File: src/rtl/lcd_pkg.sv
// -----------------------------------------------------------------------------
// lcd_pkg
// Shared definitions for the HD44780-style LCD read path:
//   - lcd_state_t      : read-cycle FSM state encoding
//   - LCD_*_DEF        : default bus timing constants (in iCLK cycles)
//   - LCD_BUSY_BIT,
//     LCD_ADDR_MSB/LSB : bit positions inside a status byte
//   - status_busy(),
//     status_addr()    : helpers that split a status byte into its fields
// -----------------------------------------------------------------------------
package lcd_pkg;

    typedef enum logic [2:0] {
        ST_IDLE   = 3'd0,
        ST_SETUP  = 3'd1,
        ST_STROBE = 3'd2,
        ST_SAMPLE = 3'd3,
        ST_HOLD   = 3'd4,
        ST_DONE   = 3'd5
    } lcd_state_t;

    localparam int          LCD_CLK_DIVIDE_DEF = 16;
    localparam int          LCD_SETUP_CYC_DEF  = 4;
    localparam int          LCD_HOLD_CYC_DEF   = 4;
    localparam logic [17:0] LCD_POLL_MAX_DEF   = 18'h3FFFE;

    localparam int LCD_CNT_W = 18;   // busy-poll read counter width
    localparam int LCD_TMR_W = 16;   // bus phase timer width

    localparam int LCD_BUSY_BIT = 7;
    localparam int LCD_ADDR_MSB = 6;
    localparam int LCD_ADDR_LSB = 0;

    function automatic logic status_busy(input logic [7:0] status);
        return status[LCD_BUSY_BIT];
    endfunction

    function automatic logic [LCD_ADDR_MSB-LCD_ADDR_LSB:0] status_addr(input logic [7:0] status);
        return status[LCD_ADDR_MSB:LCD_ADDR_LSB];
    endfunction

endpackage

File: src/rtl/lcd_bus_timer.sv
// -----------------------------------------------------------------------------
// lcd_bus_timer
// Loadable down-counter with zero flag, used to time the SETUP, STROBE and
// HOLD phases of an LCD read cycle. Loading N-1 makes zero assert on the
// N-th cycle after the load edge.
//   iCLK     : clock (rising edge)
//   iRST_N   : asynchronous active-low reset
//   load     : load load_val on the next edge (has priority over counting)
//   load_val : value to load
//   zero     : counter is at zero (counting stops there)
// -----------------------------------------------------------------------------
module lcd_bus_timer
    import lcd_pkg::*;
#(
    parameter int W = LCD_TMR_W
) (
    input  logic         iCLK,
    input  logic         iRST_N,
    input  logic         load,
    input  logic [W-1:0] load_val,
    output logic         zero
);

    logic [W-1:0] cnt;

    always_ff @(posedge iCLK or negedge iRST_N) begin
        if (!iRST_N) begin
            cnt <= '0;
        end else if (load) begin
            cnt <= load_val;
        end else if (cnt != '0) begin
            cnt <= cnt - 1'b1;
        end
    end

    assign zero = (cnt == '0);

endmodule

File: src/rtl/lcd_reader.sv
// -----------------------------------------------------------------------------
// lcd_reader
// Read-only LCD bus engine. One iStart (accepted in IDLE) performs a single
// read cycle: SETUP (RS/RW valid, EN low) -> STROBE (EN high) -> SAMPLE (EN
// still high, bus captured) -> HOLD (EN low) -> DONE (oDone pulse).
// With poll mode built in, a status read with iPOLL set repeats the read
// while the busy flag is set, up to POLL_MAX extra reads, and flags oTIMEOUT
// if it gave up with the flag still set.
//
// Build option: define LCD_READ_POLL_EN to include poll mode, the 18-bit read
// counter and oTIMEOUT. Without it iPOLL is ignored and oTIMEOUT is 0.
//
// Ports:
//   iCLK, iRST_N   : clock, asynchronous active-low reset
//   iStart         : request pulse (ignored outside IDLE)
//   iRS            : 0 = status read, 1 = DDRAM/CGRAM data read
//   iPOLL          : with iRS=0, repeat reads until busy clears
//   oDATA          : last byte sampled from the bus
//   oBUSY          : busy bit of last status read, 0 after a data read
//   oDone          : one-cycle completion pulse
//   oTIMEOUT       : one-cycle pulse with oDone when polling gave up
//   LCD_DATA_I     : LCD data bus input
//   LCD_DATA_OE    : bus drive enable (always 0)
//   LCD_RW         : read/write select (always 1)
//   LCD_EN         : enable strobe
//   LCD_RS         : register select, latched at acceptance
// -----------------------------------------------------------------------------
module lcd_reader
    import lcd_pkg::*;
#(
    parameter int          CLK_DIVIDE = LCD_CLK_DIVIDE_DEF,
    parameter int          SETUP_CYC  = LCD_SETUP_CYC_DEF,
    parameter int          HOLD_CYC   = LCD_HOLD_CYC_DEF,
    parameter logic [17:0] POLL_MAX   = LCD_POLL_MAX_DEF
) (
    input  logic       iCLK,
    input  logic       iRST_N,
    input  logic       iStart,
    input  logic       iRS,
    input  logic       iPOLL,
    output logic [7:0] oDATA,
    output logic       oBUSY,
    output logic       oDone,
    output logic       oTIMEOUT,
    input  logic [7:0] LCD_DATA_I,
    output logic       LCD_DATA_OE,
    output logic       LCD_RW,
    output logic       LCD_EN,
    output logic       LCD_RS
);

    // Timer reload values: the phase lasts (value + 1) cycles.
    localparam logic [LCD_TMR_W-1:0] SETUP_LD  = LCD_TMR_W'(SETUP_CYC - 1);
    localparam logic [LCD_TMR_W-1:0] STROBE_LD = LCD_TMR_W'(CLK_DIVIDE - 1);
    localparam logic [LCD_TMR_W-1:0] HOLD_LD   = LCD_TMR_W'(HOLD_CYC - 1);

    lcd_state_t           state_q;
    lcd_state_t           state_d;
    logic                 tmr_load;
    logic [LCD_TMR_W-1:0] tmr_val;
    logic                 tmr_zero;
    logic                 rs_q;
    logic                 accept;
    logic                 repeat_read;

    assign accept = (state_q == ST_IDLE) && iStart;

`ifdef LCD_READ_POLL_EN
    logic                 poll_q;
    logic [LCD_CNT_W-1:0] rd_cnt;
    logic                 timeout_hit;

    // oBUSY holds the busy bit of the read just finished; poll_q is only
    // ever set for status reads, so it is the live busy flag here.
    assign repeat_read = poll_q && oBUSY && (rd_cnt < POLL_MAX);
    assign timeout_hit = poll_q && oBUSY && (rd_cnt == POLL_MAX);
`else
    logic                 unused_poll;
    localparam logic [17:0] poll_max_unused = POLL_MAX;

    assign unused_poll = iPOLL;
    assign repeat_read = 1'b0;
`endif

    lcd_bus_timer #(
        .W (LCD_TMR_W)
    ) u_timer (
        .iCLK     (iCLK),
        .iRST_N   (iRST_N),
        .load     (tmr_load),
        .load_val (tmr_val),
        .zero     (tmr_zero)
    );

    // ---------------------------------------------------------------- state
    always_ff @(posedge iCLK or negedge iRST_N) begin
        if (!iRST_N) begin
            state_q <= ST_IDLE;
        end else begin
            state_q <= state_d;
        end
    end

    // ----------------------------------------------------------- next state
    // Timer loads are issued on the transition into each timed phase.
    always_comb begin
        state_d  = state_q;
        tmr_load = 1'b0;
        tmr_val  = '0;
        case (state_q)
            ST_IDLE: begin
                if (iStart) begin
                    state_d  = ST_SETUP;
                    tmr_load = 1'b1;
                    tmr_val  = SETUP_LD;
                end
            end
            ST_SETUP: begin
                if (tmr_zero) begin
                    state_d  = ST_STROBE;
                    tmr_load = 1'b1;
                    tmr_val  = STROBE_LD;
                end
            end
            ST_STROBE: begin
                if (tmr_zero) begin
                    state_d = ST_SAMPLE;
                end
            end
            ST_SAMPLE: begin
                state_d  = ST_HOLD;
                tmr_load = 1'b1;
                tmr_val  = HOLD_LD;
            end
            ST_HOLD: begin
                if (tmr_zero) begin
                    if (repeat_read) begin
                        state_d  = ST_SETUP;
                        tmr_load = 1'b1;
                        tmr_val  = SETUP_LD;
                    end else begin
                        state_d = ST_DONE;
                    end
                end
            end
            ST_DONE: begin
                state_d = ST_IDLE;
            end
            default: begin
                state_d = ST_IDLE;
            end
        endcase
    end

    // -------------------------------------------------------------- outputs
    always_comb begin
        LCD_EN   = 1'b0;
        oDone    = 1'b0;
        oTIMEOUT = 1'b0;
        case (state_q)
            ST_STROBE, ST_SAMPLE: begin
                LCD_EN = 1'b1;
            end
            ST_DONE: begin
                oDone = 1'b1;
`ifdef LCD_READ_POLL_EN
                oTIMEOUT = timeout_hit;
`endif
            end
            default: begin
                LCD_EN = 1'b0;
            end
        endcase
    end

    assign LCD_RW      = 1'b1;
    assign LCD_DATA_OE = 1'b0;
    assign LCD_RS      = rs_q;

    // ------------------------------------------------------------- datapath
    always_ff @(posedge iCLK or negedge iRST_N) begin
        if (!iRST_N) begin
            rs_q  <= 1'b0;
            oDATA <= '0;
            oBUSY <= 1'b0;
`ifdef LCD_READ_POLL_EN
            poll_q <= 1'b0;
            rd_cnt <= '0;
`endif
        end else begin
            if (accept) begin
                rs_q <= iRS;
`ifdef LCD_READ_POLL_EN
                poll_q <= iPOLL & ~iRS;
                rd_cnt <= '0;
`endif
            end
            if (state_q == ST_SAMPLE) begin
                oDATA <= LCD_DATA_I;
                oBUSY <= rs_q ? 1'b0 : status_busy(LCD_DATA_I);
            end
`ifdef LCD_READ_POLL_EN
            if ((state_q == ST_HOLD) && tmr_zero && repeat_read) begin
                rd_cnt <= rd_cnt + 1'b1;
            end
`endif
        end
    end

endmodule

File: config.mk
export PLATFORM = ihp-sg13g2
export DESIGN_NAME = lcd_reader
export DESIGN_NICKNAME = d
export VERILOG_FILES = /design/src/rtl/lcd_pkg.sv /design/src/rtl/lcd_bus_timer.sv /design/src/rtl/lcd_reader.sv
export SDC_FILE = /design/constraint.sdc
export NUM_CORES = 1
export LEC_CHECK = 0
export ABC_CLOCK_PERIOD_IN_PS = 2700
export BUFFER_PORTS_ARGS = -buffer_cell sg13g2_buf_2
export CAP_MARGIN = 20
export CORE_ASPECT_RATIO = 1.4
export CORE_MARGIN = 22
export CORE_UTILIZATION = 45
export CTS_CLUSTER_DIAMETER = 120
export DETAILED_ROUTE_END_ITERATION = 16
export PLACE_DENSITY_LB_ADDON = 0.2
export SLEW_MARGIN = 20
export SYNTH_ARGS = -nofsm -noshare
export SYNTH_HDL_FRONTEND = slang
export SYNTH_SLANG_ARGS = --single-unit
File: constraint.sdc
create_clock -name iCLK -period 2.7 [get_ports iCLK]
set_clock_uncertainty 0.15 [all_clocks]
set_input_delay 0.405 -clock iCLK [delete_from_list [all_inputs] [get_ports iCLK]]
set_output_delay 0.405 -clock iCLK [all_outputs]
set_load 0.02 [all_outputs]
Word-level counts from Yosys, hierarchy flattened

Index checks and enable logic that the tools add are counted.

Add/sub/neg operators: 1
Eq/ne operators: 9
Mux-type cells: 16
Reductions and logical operators: 7

Operators by type and width:

| operator                                           | count |
|---|---|
| two-way mux 16 bit                                 | 2 |
| zero test 16 bit                                   | 1 |
| nonzero test 16 bit                                | 1 |
| subtractor 16 x 1 -> 16 bit, second input constant | 1 |
| case mux 3 bit (5 select lines)                    | 1 |
| two-way mux 3 bit                                  | 4 |
| case mux 4 bit (3 select lines)                    | 1 |
| != test 2 bit, second input constant               | 4 |
| == test 3 x 2 -> 1 bit, second input constant      | 2 |
| == test 3 bit, second input constant               | 2 |
| two-way mux 1 bit                                  | 5 |
| two-way mux 4 bit                                  | 1 |
| AND reduction 4 bit                                | 1 |
| == test 3 x 1 -> 1 bit, second input constant      | 1 |
| zero test 3 bit                                    | 1 |
| case mux 1 bit (3 select lines)                    | 1 |
| two-way mux 2 bit                                  | 1 |
| nonzero test 2 bit                                 | 1 |
| OR reduction 2 bit                                 | 1 |
| logical AND 1 bit                                  | 1 |

Bits in registers: 29
Bits of input ports: 13
Output and inout bits: 15
Word-level logic and storage cells: 38

Logic depth before layout (Yosys ltp)

Gate-level depths: netlist (run 1).

Depth in word-level cells: 4
Mapped depth: 6
Gate-level depth less buffers: 4

Hierarchy

From an unflattened synthesis (run 1), not the netlist that was laid out.

Cell total of the unflattened synthesis: 162
Area total of the unflattened synthesis: 2721.5 µm²

By module, submodules not included:

| module        | times used | cells each | area an instance (µm²) | sequential area each (µm²) |
|---|---|---|---|---|
| lcd_bus_timer | 1          | 107        | 1638.4                 | 783.8 |
| lcd_reader    | 1          | 55         | 1083.2                 | 636.9 |

Least setup slack after synthesis (run 1)

OpenSTA, ideal clock, no wires.

Path type: input -> register
Start: input port iStart
End: register u_timer.cnt[10]
Library setup time: 126 ps
Arrival: 959 ps
Required time: 2424 ps
Path slack: 1465 ps
Stages on the path: 6
Path buffers: 2
Path through: nand2b_1 > o21ai_1 > and2_1 > buf_1 > buf_1 > a21oi_1

Word-level cells in the longest chain between the ends: 3
Elaborated cells between the ends (all ways): 4
Classes of those cells: mux: 3; reduce/logical: 1

RTL lines:

| element                                                         | RTL line            | source |
|---|---|---|
| from (decl)                                                     | lcd_reader.sv:38    | `input logic iStart,` |
| two-way mux 1 bit (*)                                           | lcd_reader.sv:112   | `if (iStart) begin` |
| case mux 1 bit (3 select lines) (*)                             | lcd_reader.sv:110   | `case (state_q)` |
| two-way mux 16 bit / nonzero test 2 bit (equally long branches) | -                   |  |
| to (signal assigned)                                            | lcd_bus_timer.sv:30 | `cnt <= load_val;` |
| to (signal assigned)                                            | lcd_bus_timer.sv:32 | `cnt <= cnt - 1'b1;` |
| to (decl)                                                       | lcd_bus_timer.sv:24 | `logic [W-1:0] cnt;` |

Every way passes the cells marked *; elsewhere a longest branch is shown, timed or not.
A chain may end at the register's enable or synchronous reset.

Final worst setup path (run 1)

Start: register u_timer.cnt[0]
End: register u_timer.cnt[1]

Word-level cells in the longest chain between the ends: 4
Elaborated cells between the ends (all ways): 10
Classes of those cells: add/sub: 1; mux: 6; reduce/logical: 3

RTL lines:

| element |
|---|
| branches (longest 4 deep; another with subtractor 16 x 1 -> 16 bit) |

Several ways; the timed one is not identified. The select of a mux whose other input is x is not followed.

==> results of run 1 <==
==> area by class of cell <==
| type | count | area, sq um |
|---|---|---|
| timing repair buffer | 31 | 267 |
| fill | 323 | 2610 |
| inverter | 5 | 27.2 |
| clock buffer | 9 | 131 |
| multi-input combinational | 95 | 1010 |
| tie | 3 | 21.8 |
| clock inverter | 3 | 16.3 |
| sequential | 29 | 1420 |
==> how the worst min path moves through the flow <==
stage / startpoint / endpoint / depth (start not counted)
after floorplan: u_timer.cnt[15]$_DFFE_PN0P_ / u_timer.cnt[15]$_DFFE_PN0P_ / 2
after global placement: oBUSY$_DFFE_PN0P_ / oBUSY$_DFFE_PN0P_ / 2
after detailed placement: oBUSY$_DFFE_PN0P_ / oBUSY$_DFFE_PN0P_ / 2
after CTS: oBUSY$_DFFE_PN0P_ / oBUSY$_DFFE_PN0P_ / 2
after global routing: oBUSY$_DFFE_PN0P_ / oBUSY$_DFFE_PN0P_ / 2
final: oBUSY$_DFFE_PN0P_ / oBUSY$_DFFE_PN0P_ / 2
==> cell usage after synthesis (all sizes together), types with 5 or more instances <==
cell type	n
a21oi	12
buf	8
dfrbpq	29
inv	5
mux2	9
nand2	15
nand2b	9
nor3	7
nor4	5
o21ai	11
or3	5
==> kinds of logic (layout without fill, tap and decap cells) <==
kind of cell / Yosys count / in the layout / synth area share (%)
other: 2 / 3 / 0.571
AO/OA/AOI/OAI: 23 / 23 / 8.21
flip-flops: 29 / 29 / 55.9
XOR/XNOR: 2 / 2 / 1.14
buffers and inverters: 13 / 48 / 3.64
multiplexers: 9 / 9 / 6.43
AND/OR/NAND/NOR: 61 / 61 / 24.1
==> per-layer routing <==
metal	routed length, microns	vias up
Metal2	2480	489
Metal1	-	577
Metal4	48	0
Metal3	1850	8
Metal5	0	-
==> critical path, delay by kind of cell, from the launching register on <==
kind	cells	cell delay, ps
flip-flops	1	230
AO/OA/AOI/OAI	1	100
buffers and inverters	2	310
AND/OR/NAND/NOR	3	730
==> power by group through the flow <==
stage / logic [uW] / clock network (uW) / registers [uW]
floorplan: 6.36 / 0 / 562
global placement: 26.9 / 0 / 558
detailed placement: 27.3 / 0 / 559
CTS: 27.9 / 237 / 553
global route: 29.8 / 257 / 553
finish: 27.4 / 229 / 553
==> flip-flops by register name, indices dropped and copies added (netlist names) <==
register	cells
oDATA	8
u_timer.cnt	16
state_q	3
LCD_RS	1
oBUSY	1
==> through the flow <==
| step | total power, uW | instance area, sq um | setup WS [ps] | instances | utilization, % |
|---|---|---|---|---|---|
| 2_1_floorplan | 569 | 2550 | 1460 | 140 | - |
| 3_3_place_gp | 585 | 2750 | 1130 | 163 | 49.9 |
| 3_5_place_dp | 586 | 2750 | 1090 | 163 | 49.9 |
| 4_1_cts | 818 | 2900 | 1070 | 175 | 52.6 |
| 5_1_grt | 840 | 2900 | 928 | 175 | 52.6 |
| 6_report | 810 | 2900 | 1070 | 175 | 52.6 |
==> flow_metrics.py, run 1 <==
metrics = {
    "status": {
        "status": "complete, no violations",
    },
    "pwr": {
        "p_per_area_nw_per_um2": 280,
        "switching_share_pct": 15.0,
        "intPower_uw": 688,
        "ir_drop_mv": 2.26,
        "power_switching_uw": 122,
        "sequentialPowerShare_pct": 68.3,
        "p_clk_share_pct": 28.3,
        "power_frac_comb_pct": 3.4,
        "power.leakage_uw": 0.177,
    },
    "die": {
        "fp.dieH_microns": 133,
        "initial_core_util_pct": 46.1,
        "io_pins": 28,
        "die_w_microns": 108,
        "die-area_sq_um": 14300,
        "rows": 23,
        "core_area_sq_um": 5510,
        "taps": 0,
    },
    "timing": {
        "min_period_over_period_pct": 60.3,
        "max_freq_ghz": 0.614,
        "grt_setup_unrepaired": "no",
        "tightestPinTransition_ps": 295,
        "timing.hold.ws_ps": 144,
        "drv_fanout": 0,
        "finalSetupTns_ps": 0,
        "fin_crit_ps": 1630,
        "drv_slew": 0,
        "setup_violations": 0,
        "hold_violations": 0,
        "maxSlewHeadroom_pct": 88.2,
    },
    "routing": {
        "vias_per_cell": 6.14,
        "drt_iter0_markers": 40,
        "drtPass1Iterations": 4,
        "avgRoutedWirePerCell_microns": 25.1,
        "vias": 1074,
        "drc": 0,
        "wl_microns": 4390,
        "ant_nets": 0,
    },
    "worst_setup_path": {
        "start_kind": "flop",
        "critical_path.startpoint": "u_timer.cnt[0]$_DFFE_PN0P_",
        "reg2regPathDepth": 6,
        "cp-end-kind": "flop",
        "critPathCapture": "u_timer.cnt[1]$_DFFE_PN0P_",
        "crit_chain": "nor4_2, nand4_1, buf_1, buf_1, nor2_1, o21ai_1",
        "crit_required_ps": 2640,
        "path_class": "reg2reg",
        "cpPeakStageDelay_ps": 320,
        "r2r_slack_ps": 1070,
        "r2r_end": "u_timer.cnt[1]$_DFFE_PN0P_",
        "slowest_stage": "nand4_1",
        "cpMostUsedCell": "buf_1",
        "r2r-start": "u_timer.cnt[0]$_DFFE_PN0P_",
        "worstPathArrival_ps": 1570,
        "crit_fanout": 6,
    },
    "grt": {
        "grt_max_degree": 9,
        "grt_use_metal2_pct": 11.7,
        "use_metal3_pct": 7.05,
        "first_global_vias": 1106,
        "antenna_found_initial": 0,
        "track_usage_pct": 4.56,
        "use_metal4_pct": 0,
        "grt_pass1_wl_microns": 6950,
        "grt.busiest_layer": "Metal2",
        "grt-ovfl-total": 0,
    },
    "synth": {
        "seq_area_frac_synth_pct": 55.9,
        "synth_top_area_cell": "dfrbpq_1",
        "synth.avg_cell_area_sq_um": 18.3,
        "synth_ff_type": "dfrbpq_1",
        "synth-seq-cells": 29,
        "ys_types": 27,
        "syn_inst": 139,
        "ys_top_cells_by_area": "dfrbpq_1 (56%), mux2_1 (6.4%), nand2_1 (4.3%), a21oi_1 (4.3%), o21ai_1 (3.9%)",
        "yosys_warnings": 1,
        "yosys.area.top_type_share_pct": 55.9,
        "synth_area_sq_um": 2540,
    },
    "clock_tree": {
        "holdBufCountCts": 0,
        "clk_pin_slew_ps": 40,
        "numCtsBuffers": 9,
        "clk_latency_ps": 210,
        "cts_root_buf": "buf_4",
        "clock_sinks": 29,
        "cts-resized-gates": 0,
        "cts_tree": "built",
        "cts_max_level": 3,
        "post-cts-setup-buffers": 0,
        "cts.path.max_buffers": 2,
    },
    "run": {
        "drv_cap": 0,
    },
    "worst_hold_path": {
        "hold_class": "reg2reg",
    },
    "cells_and_area": {
        "final_layout_size_suffix_gt1_share_pct": 21.1,
        "syn_to_final_growth_pct": 14.0,
        "mostFrequentLayoutCell": "dfrbpq_1",
        "layout.nets": 187,
        "antenna_cells": 0,
        "final_cell_mix": "dfrbpq_1 (29), buf_2 (23), nand2_1 (15), a21oi_1 (12), o21ai_1 (11)",
    },
    "placed_design": {
        "hpwl_microns": 3340,
        "portBuffers": 23,
        "place_congestion": 0.464,
    },
}
Power figures use the tool's default switching activity.
==> inputs of run 2 (changes only) <==
- ABC_CLOCK_PERIOD_IN_PS: 2700 -> 1300
- clock period: 2.7 -> 1.3 ns (I/O delays scaled with it)
==> run 2 against run 1 <==
Die area stayed put. Global-route usage increased by 0.089 points. Flip-flop and latch count did not move. Power is 110% higher. Critical endpoint is now u_timer.cnt[11]$_DFFE_PN0P_.
==> flow_metrics.py, run 2 (synthesized netlist as in run 1, its figures left out) <==
metrics = {
    "cells_and_area": {
        "layout.nets": 200,
        "fillers": 308,
        "syn_to_final_growth_pct": 20.4,
        "final_cell_mix": "dfrbpq_1 (29), buf_2 (24), nand2_1 (15), buf_1 (14), a21oi_1 (12)",
        "fin_area_sq_um": 3060,
        "largest_reg_flops": 16,
        "top_regs": "u_timer.cnt: 16 flops, oDATA: 8 flops, state_q: 3 flops",
        "antenna_cells": 0,
        "mostFrequentLayoutCell": "dfrbpq_1",
        "top_register": "u_timer.cnt",
        "final_layout_size_suffix_gt1_share_pct": 21.8,
        "utilization_pct": 55.5,
    },
    "routing": {
        "wl_microns": 4460,
        "vias": 1074,
        "drt_iter0_markers": 59,
        "drc": 0,
        "avgRoutedWirePerCell_microns": 23.7,
        "drtPass1Iterations": 4,
        "vias_per_cell": 5.71,
        "ant_nets": 0,
    },
    "worst_setup_path": {
        "crit_chain": "buf_1, or4_1, nor3_1, nand2_1, a21oi_1",
        "cpPeakStageDelay_ps": 270,
        "path_delay_family": "simple AND/OR/NAND/NOR gates",
        "slowest_stage": "or4_1",
        "start_kind": "flop",
        "path_class": "reg2reg",
        "crit_buf_inv": 1,
        "crit_fanout": 5,
        "reg2regPathDepth": 5,
        "r2r_end": "u_timer.cnt[11]$_DFFE_PN0P_",
        "r2r-start": "u_timer.cnt[4]$_DFFE_PN0P_",
        "r2r_slack_ps": 70,
        "worstPathArrival_ps": 1170,
        "crit_required_ps": 1240,
        "cp-end-kind": "flop",
    },
    "placed_design": {
        "hpwl_microns": 3400,
        "dpl_worst_slack_ps": 39.9,
        "portBuffers": 23,
        "place_congestion": 0.463,
        "placed_area_sq_um": 2810,
    },
    "grt": {
        "grt_pass1_wl_microns": 6830,
        "antenna_found_initial": 0,
        "grt_max_degree": 9,
        "first_global_vias": 1115,
        "grt-ovfl-total": 0,
        "track_usage_pct": 4.65,
    },
    "die": {
        "taps": 0,
        "die_w_microns": 108,
        "initial_core_util_pct": 46.1,
        "fp.dieH_microns": 133,
        "rows": 23,
        "core_area_sq_um": 5510,
        "io_pins": 28,
        "die-area_sq_um": 14300,
    },
    "timing": {
        "min_period_over_period_pct": 94.8,
        "drv_fanout": 0,
        "maxSlewHeadroom_pct": 91.0,
        "finalSetupTns_ps": 0,
        "max_freq_ghz": 0.811,
        "tightestPinTransition_ps": 225,
        "hold_violations": 0,
        "drv_slew": 0,
        "setup_violations": 0,
        "grt_setup_unrepaired": "no",
        "timing.hold.ws_ps": 26.7,
        "fin_crit_ps": 1230,
        "worst_slack_ps": 67.6,
    },
    "clock_tree": {
        "clk_pin_slew_ps": 40,
        "clk_latency_ps": 220,
        "cts_max_level": 3,
        "cts.path.max_buffers": 2,
        "clock_sinks": 29,
        "cts_tree": "built",
        "cts_root_buf": "buf_4",
        "numCtsBuffers": 9,
    },
    "worst_hold_path": {
        "hp-start": "LCD_DATA_I[3]",
        "hold-path-cell-count": 2,
        "hold-path-endpoint": "oDATA[3]$_DFFE_PN0P_",
        "hold_class": "in2reg",
    },
    "run": {
        "drv_cap": 0,
    },
    "status": {
        "status": "complete, no violations",
    },
    "pwr": {
        "power.leakage_uw": 0.170,
        "ir_drop_mv": 3.83,
        "p_per_area_nw_per_um2": 551,
    },
}
==> run 2: changes by cell type in the layout (fill, tap and decap cells not counted), sizes merged <==
cell         change
buf              +8
dlygate4sd3      +5
==> run 2: layout make-up <==
cell class	instances	area [sq um]	share of cell area (%)
Clock buffer	9	131	4.27
Tie cell	3	21.8	0.712
Clock inverter	3	16.3	0.534
Multi-Input combinational cell	95	1030	33.6
Sequential cell	29	1420	46.4
Inverter	5	27.2	0.890
Timing Repair Buffer	44	415	13.6
==> run 2: worst register-to-register path, delay by kind of cell (launching register included) <==
family / cells / stage delay (ps)
AOI/OAI and AO/OA: 1 / 90
buffers and inverters: 1 / 110
and+or+nand+nor: 3 / 570
DFF: 1 / 190
==> run 2: timing repair <==
item,CTS,global route
gates resized for setup,0,2
endpoints found under the setup margin,0,7
setup buffers,0,1
hold endpoints to repair,1,4
hold buffers,1,4
==> run 2: stage by stage <==
| step | instances | power, uW |
|---|---|---|
| after global placement | 170 | 1210 |
| after global routing | 188 | 1750 |
| after floorplan | 140 | 1180 |
| after detailed placement | 170 | 1210 |
| final | 188 | 1680 |
| after CTS | 183 | 1700 |
==> run 2: how the worst max path moves through the flow <==
stage,startpoint,end,depth (start not counted)
2_1_floorplan,u_timer.cnt[0]$_DFFE_PN0P_,state_q[1]$_DFFE_PN0P_,5
3_3_place_gp,u_timer.cnt[10]$_DFFE_PN0P_,u_timer.cnt[1]$_DFFE_PN0P_,5
3_5_place_dp,u_timer.cnt[10]$_DFFE_PN0P_,u_timer.cnt[1]$_DFFE_PN0P_,5
4_1_cts,u_timer.cnt[10]$_DFFE_PN0P_,u_timer.cnt[1]$_DFFE_PN0P_,5
5_1_grt,u_timer.cnt[5]$_DFFE_PN0P_,state_q[0]$_DFFE_PN0P_,5
6_report,u_timer.cnt[4]$_DFFE_PN0P_,u_timer.cnt[11]$_DFFE_PN0P_,5
==> run 2: power breakdown <==
group          switching, uW  internal, uW  total [uW]
clock                    211           259         471
sequential              4.39          1150        1150
combinational           32.5          31.5        64.0
==> run 2: layer usage <==
metal	track usage [%]	routed length, microns	vias to the layer above
Metal4	0	50	0
Metal5	0	0	-
Metal2	12.5	2670	468
Metal1	-	-	602
Metal3	6.76	1740	4
==> inputs of run 3 (changes only) <==
- CORE_ASPECT_RATIO: 1.4 -> not set
- CORE_UTILIZATION: 45 -> 49
==> run 3 against run 2 <==
First-iteration DRC count is 22% higher. Wire length is 2.1% higher. Critical path depth stayed put. Count of clock-buffer cells in the layout stayed put. Hold slack worse by 11 ps. Die area is 5.8% lower. Final area is 1.9% lower. Flip-flop and latch count stayed put. Fmax is 0.20% lower. Clock power is 3% higher. Critical path type unchanged. Critical endpoint is now u_timer.cnt[1]$_DFFE_PN0P_. Largest cell class unchanged. Highest routed layer unchanged.
==> flow_metrics.py, run 3 (synthesized netlist as in run 1, its figures left out) <==
metrics = {
    "status": {
        "status": "complete, no violations",
    },
    "routing": {
        "metal2Wirelength_microns": 2620,
        "wl_microns": 4550,
        "ant_nets": 0,
        "avgRoutedWirePerCell_microns": 24.3,
        "vias_per_cell": 6.20,
        "drt_iter0_markers": 72,
        "drtPass1Iterations": 4,
        "drc": 0,
        "wl_metal3_microns": 1860,
        "dr_wl_metal4_microns": 70,
        "vias": 1160,
    },
    "placed_design": {
        "place_congestion": 0.509,
        "place_inst": 171,
        "portBuffers": 23,
        "hpwl_microns": 3380,
        "placed_area_sq_um": 2810,
    },
    "grt": {
        "grt-ovfl-total": 0,
        "antenna_found_initial": 0,
        "track_usage_pct": 4.88,
        "grt_pass1_wl_microns": 7210,
        "grt_max_degree": 9,
        "first_global_vias": 1169,
    },
    "cells_and_area": {
        "largest_reg_flops": 16,
        "layout.nets": 199,
        "syn_to_final_growth_pct": 18.1,
        "final_cell_mix": "dfrbpq_1 (28), buf_2 (26), buf_1 (17), nand2_1 (15), a21oi_1 (12)",
        "fin_area_sq_um": 3000,
        "stdcell_count": 187,
        "top_regs": "u_timer.cnt: 16 flops, oDATA: 8 flops, state_q: 3 flops",
        "multiInputGateArea_sq_um": 1020,
        "final_layout_size_suffix_gt1_share_pct": 22.5,
        "antenna_cells": 0,
        "fillers": 253,
        "mostFrequentLayoutCell": "dfrbpq_1",
        "ff_latch_area_sq_um": 1420,
        "top_register": "u_timer.cnt",
    },
    "die": {
        "core_area_sq_um": 4870,
        "die_w_microns": 116,
        "io_pins": 28,
        "taps": 0,
        "fp.dieH_microns": 116,
        "die-area_sq_um": 13500,
        "rows": 18,
        "initial_core_util_pct": 52.2,
    },
    "timing": {
        "drv_slew": 0,
        "setup_violations": 0,
        "tightestPinTransition_ps": 235,
        "max_freq_ghz": 0.810,
        "grt_setup_unrepaired": "no",
        "finalSetupTns_ps": 0,
        "drv_fanout": 0,
        "hold_violations": 0,
        "timing.hold.ws_ps": 15.4,
        "fin_crit_ps": 1230,
        "maxSlewHeadroom_pct": 90.6,
        "min_period_over_period_pct": 95.0,
    },
    "clock_tree": {
        "cts_tree": "built",
        "cts_root_buf": "buf_4",
        "clk_latency_ps": 220,
        "cts_max_level": 3,
        "clock_sinks": 29,
        "holdBufCountCts": 0,
        "cts.path.max_buffers": 2,
        "numCtsBuffers": 9,
        "clk_pin_slew_ps": 40,
    },
    "worst_hold_path": {
        "hold_class": "in2reg",
    },
    "worst_setup_path": {
        "path_class": "reg2reg",
        "cp-end-kind": "flop",
        "crit_fanout": 6,
        "start_kind": "flop",
        "crit_required_ps": 1250,
        "worstPathArrival_ps": 1180,
    },
    "pwr": {
        "power.leakage_uw": 0.133,
        "p_per_area_nw_per_um2": 563,
        "ir_drop_mv": 2.58,
        "finalPower_uw": 1690,
    },
    "run": {
        "drv_cap": 0,
    },
}
-- run 3: what timing repair did --
| action | CTS | global route |
|---|---|---|
| hold endpoints to repair | 0 | 0 |
| setup buffers | 0 | 4 |
| setup endpoints to repair | 0 | 7 |
| gates resized for setup | 0 | 3 |
-- run 3: final cells by class --
class	instances	share of cell area (%)
Multi-Input combinational cell	95	34.1
Clock buffer	9	4.35
Tie cell	3	0.726
Sequential cell	29	47.4
Inverter	5	0.907
Timing Repair Buffer	43	12.0
Clock inverter	3	0.544
-- run 3: worst paths after layout --
check / cells after the start / start / slack (ps) / end
worst max-delay path: 5 / u_timer.cnt[7]$_DFFE_PN0P_ / 70 / u_timer.cnt[1]$_DFFE_PN0P_
worst min-delay path: 3 / LCD_DATA_I[7] / 20 / oBUSY$_DFFE_PN0P_
worst max register to register: 5 / u_timer.cnt[7]$_DFFE_PN0P_ / 70 / u_timer.cnt[1]$_DFFE_PN0P_
worst min register to register: 2 / oBUSY$_DFFE_PN0P_ / 140 / oBUSY$_DFFE_PN0P_
max in group asynchronous: 2 / iRST_N / 630 / u_timer.cnt[5]$_DFFE_PN0P_
min in group asynchronous: 1 / iRST_N / 70 / state_q[1]$_DFFE_PN0P_
-- run 3: report_power, final --
| group | total, uW | internal [uW] | switching, uW |
|---|---|---|---|
| Clock | 485 | 259 | 225 |
| Combinational | 55.1 | 23.5 | 31.6 |
| Sequential | 1150 | 1140 | 4.43 |
| Total | 1690 | 1430 | 261 |
-- run 3: metrics by stage --
| step | utilization [%] | setup slack (ps) |
|---|---|---|
| floorplan | - | 123 |
| global placement | 57.8 | 108 |
| finish | 61.7 | 65.1 |
| detailed placement | 57.8 | 74.5 |
| CTS | 60.8 | 54.4 |
| global route | 61.7 | 3.45 |
-- run 3: per-layer routing --
| layer | global-route usage (%) | part of all wire, % |
|---|---|---|
| Metal2 | 12.9 | 58 |
| Metal3 | 7.34 | 41 |
| Metal4 | 0 | 1.5 |
| Metal5 | 0 | 0 |
-- run 3: worst max-delay path, cell delays in order, from the launching register on --
cell and delay (ps):
dfrbpq_1 200, nor4_2 220, nand4_1 150, buf_2 140, nor2_1 150, o21ai_1 90
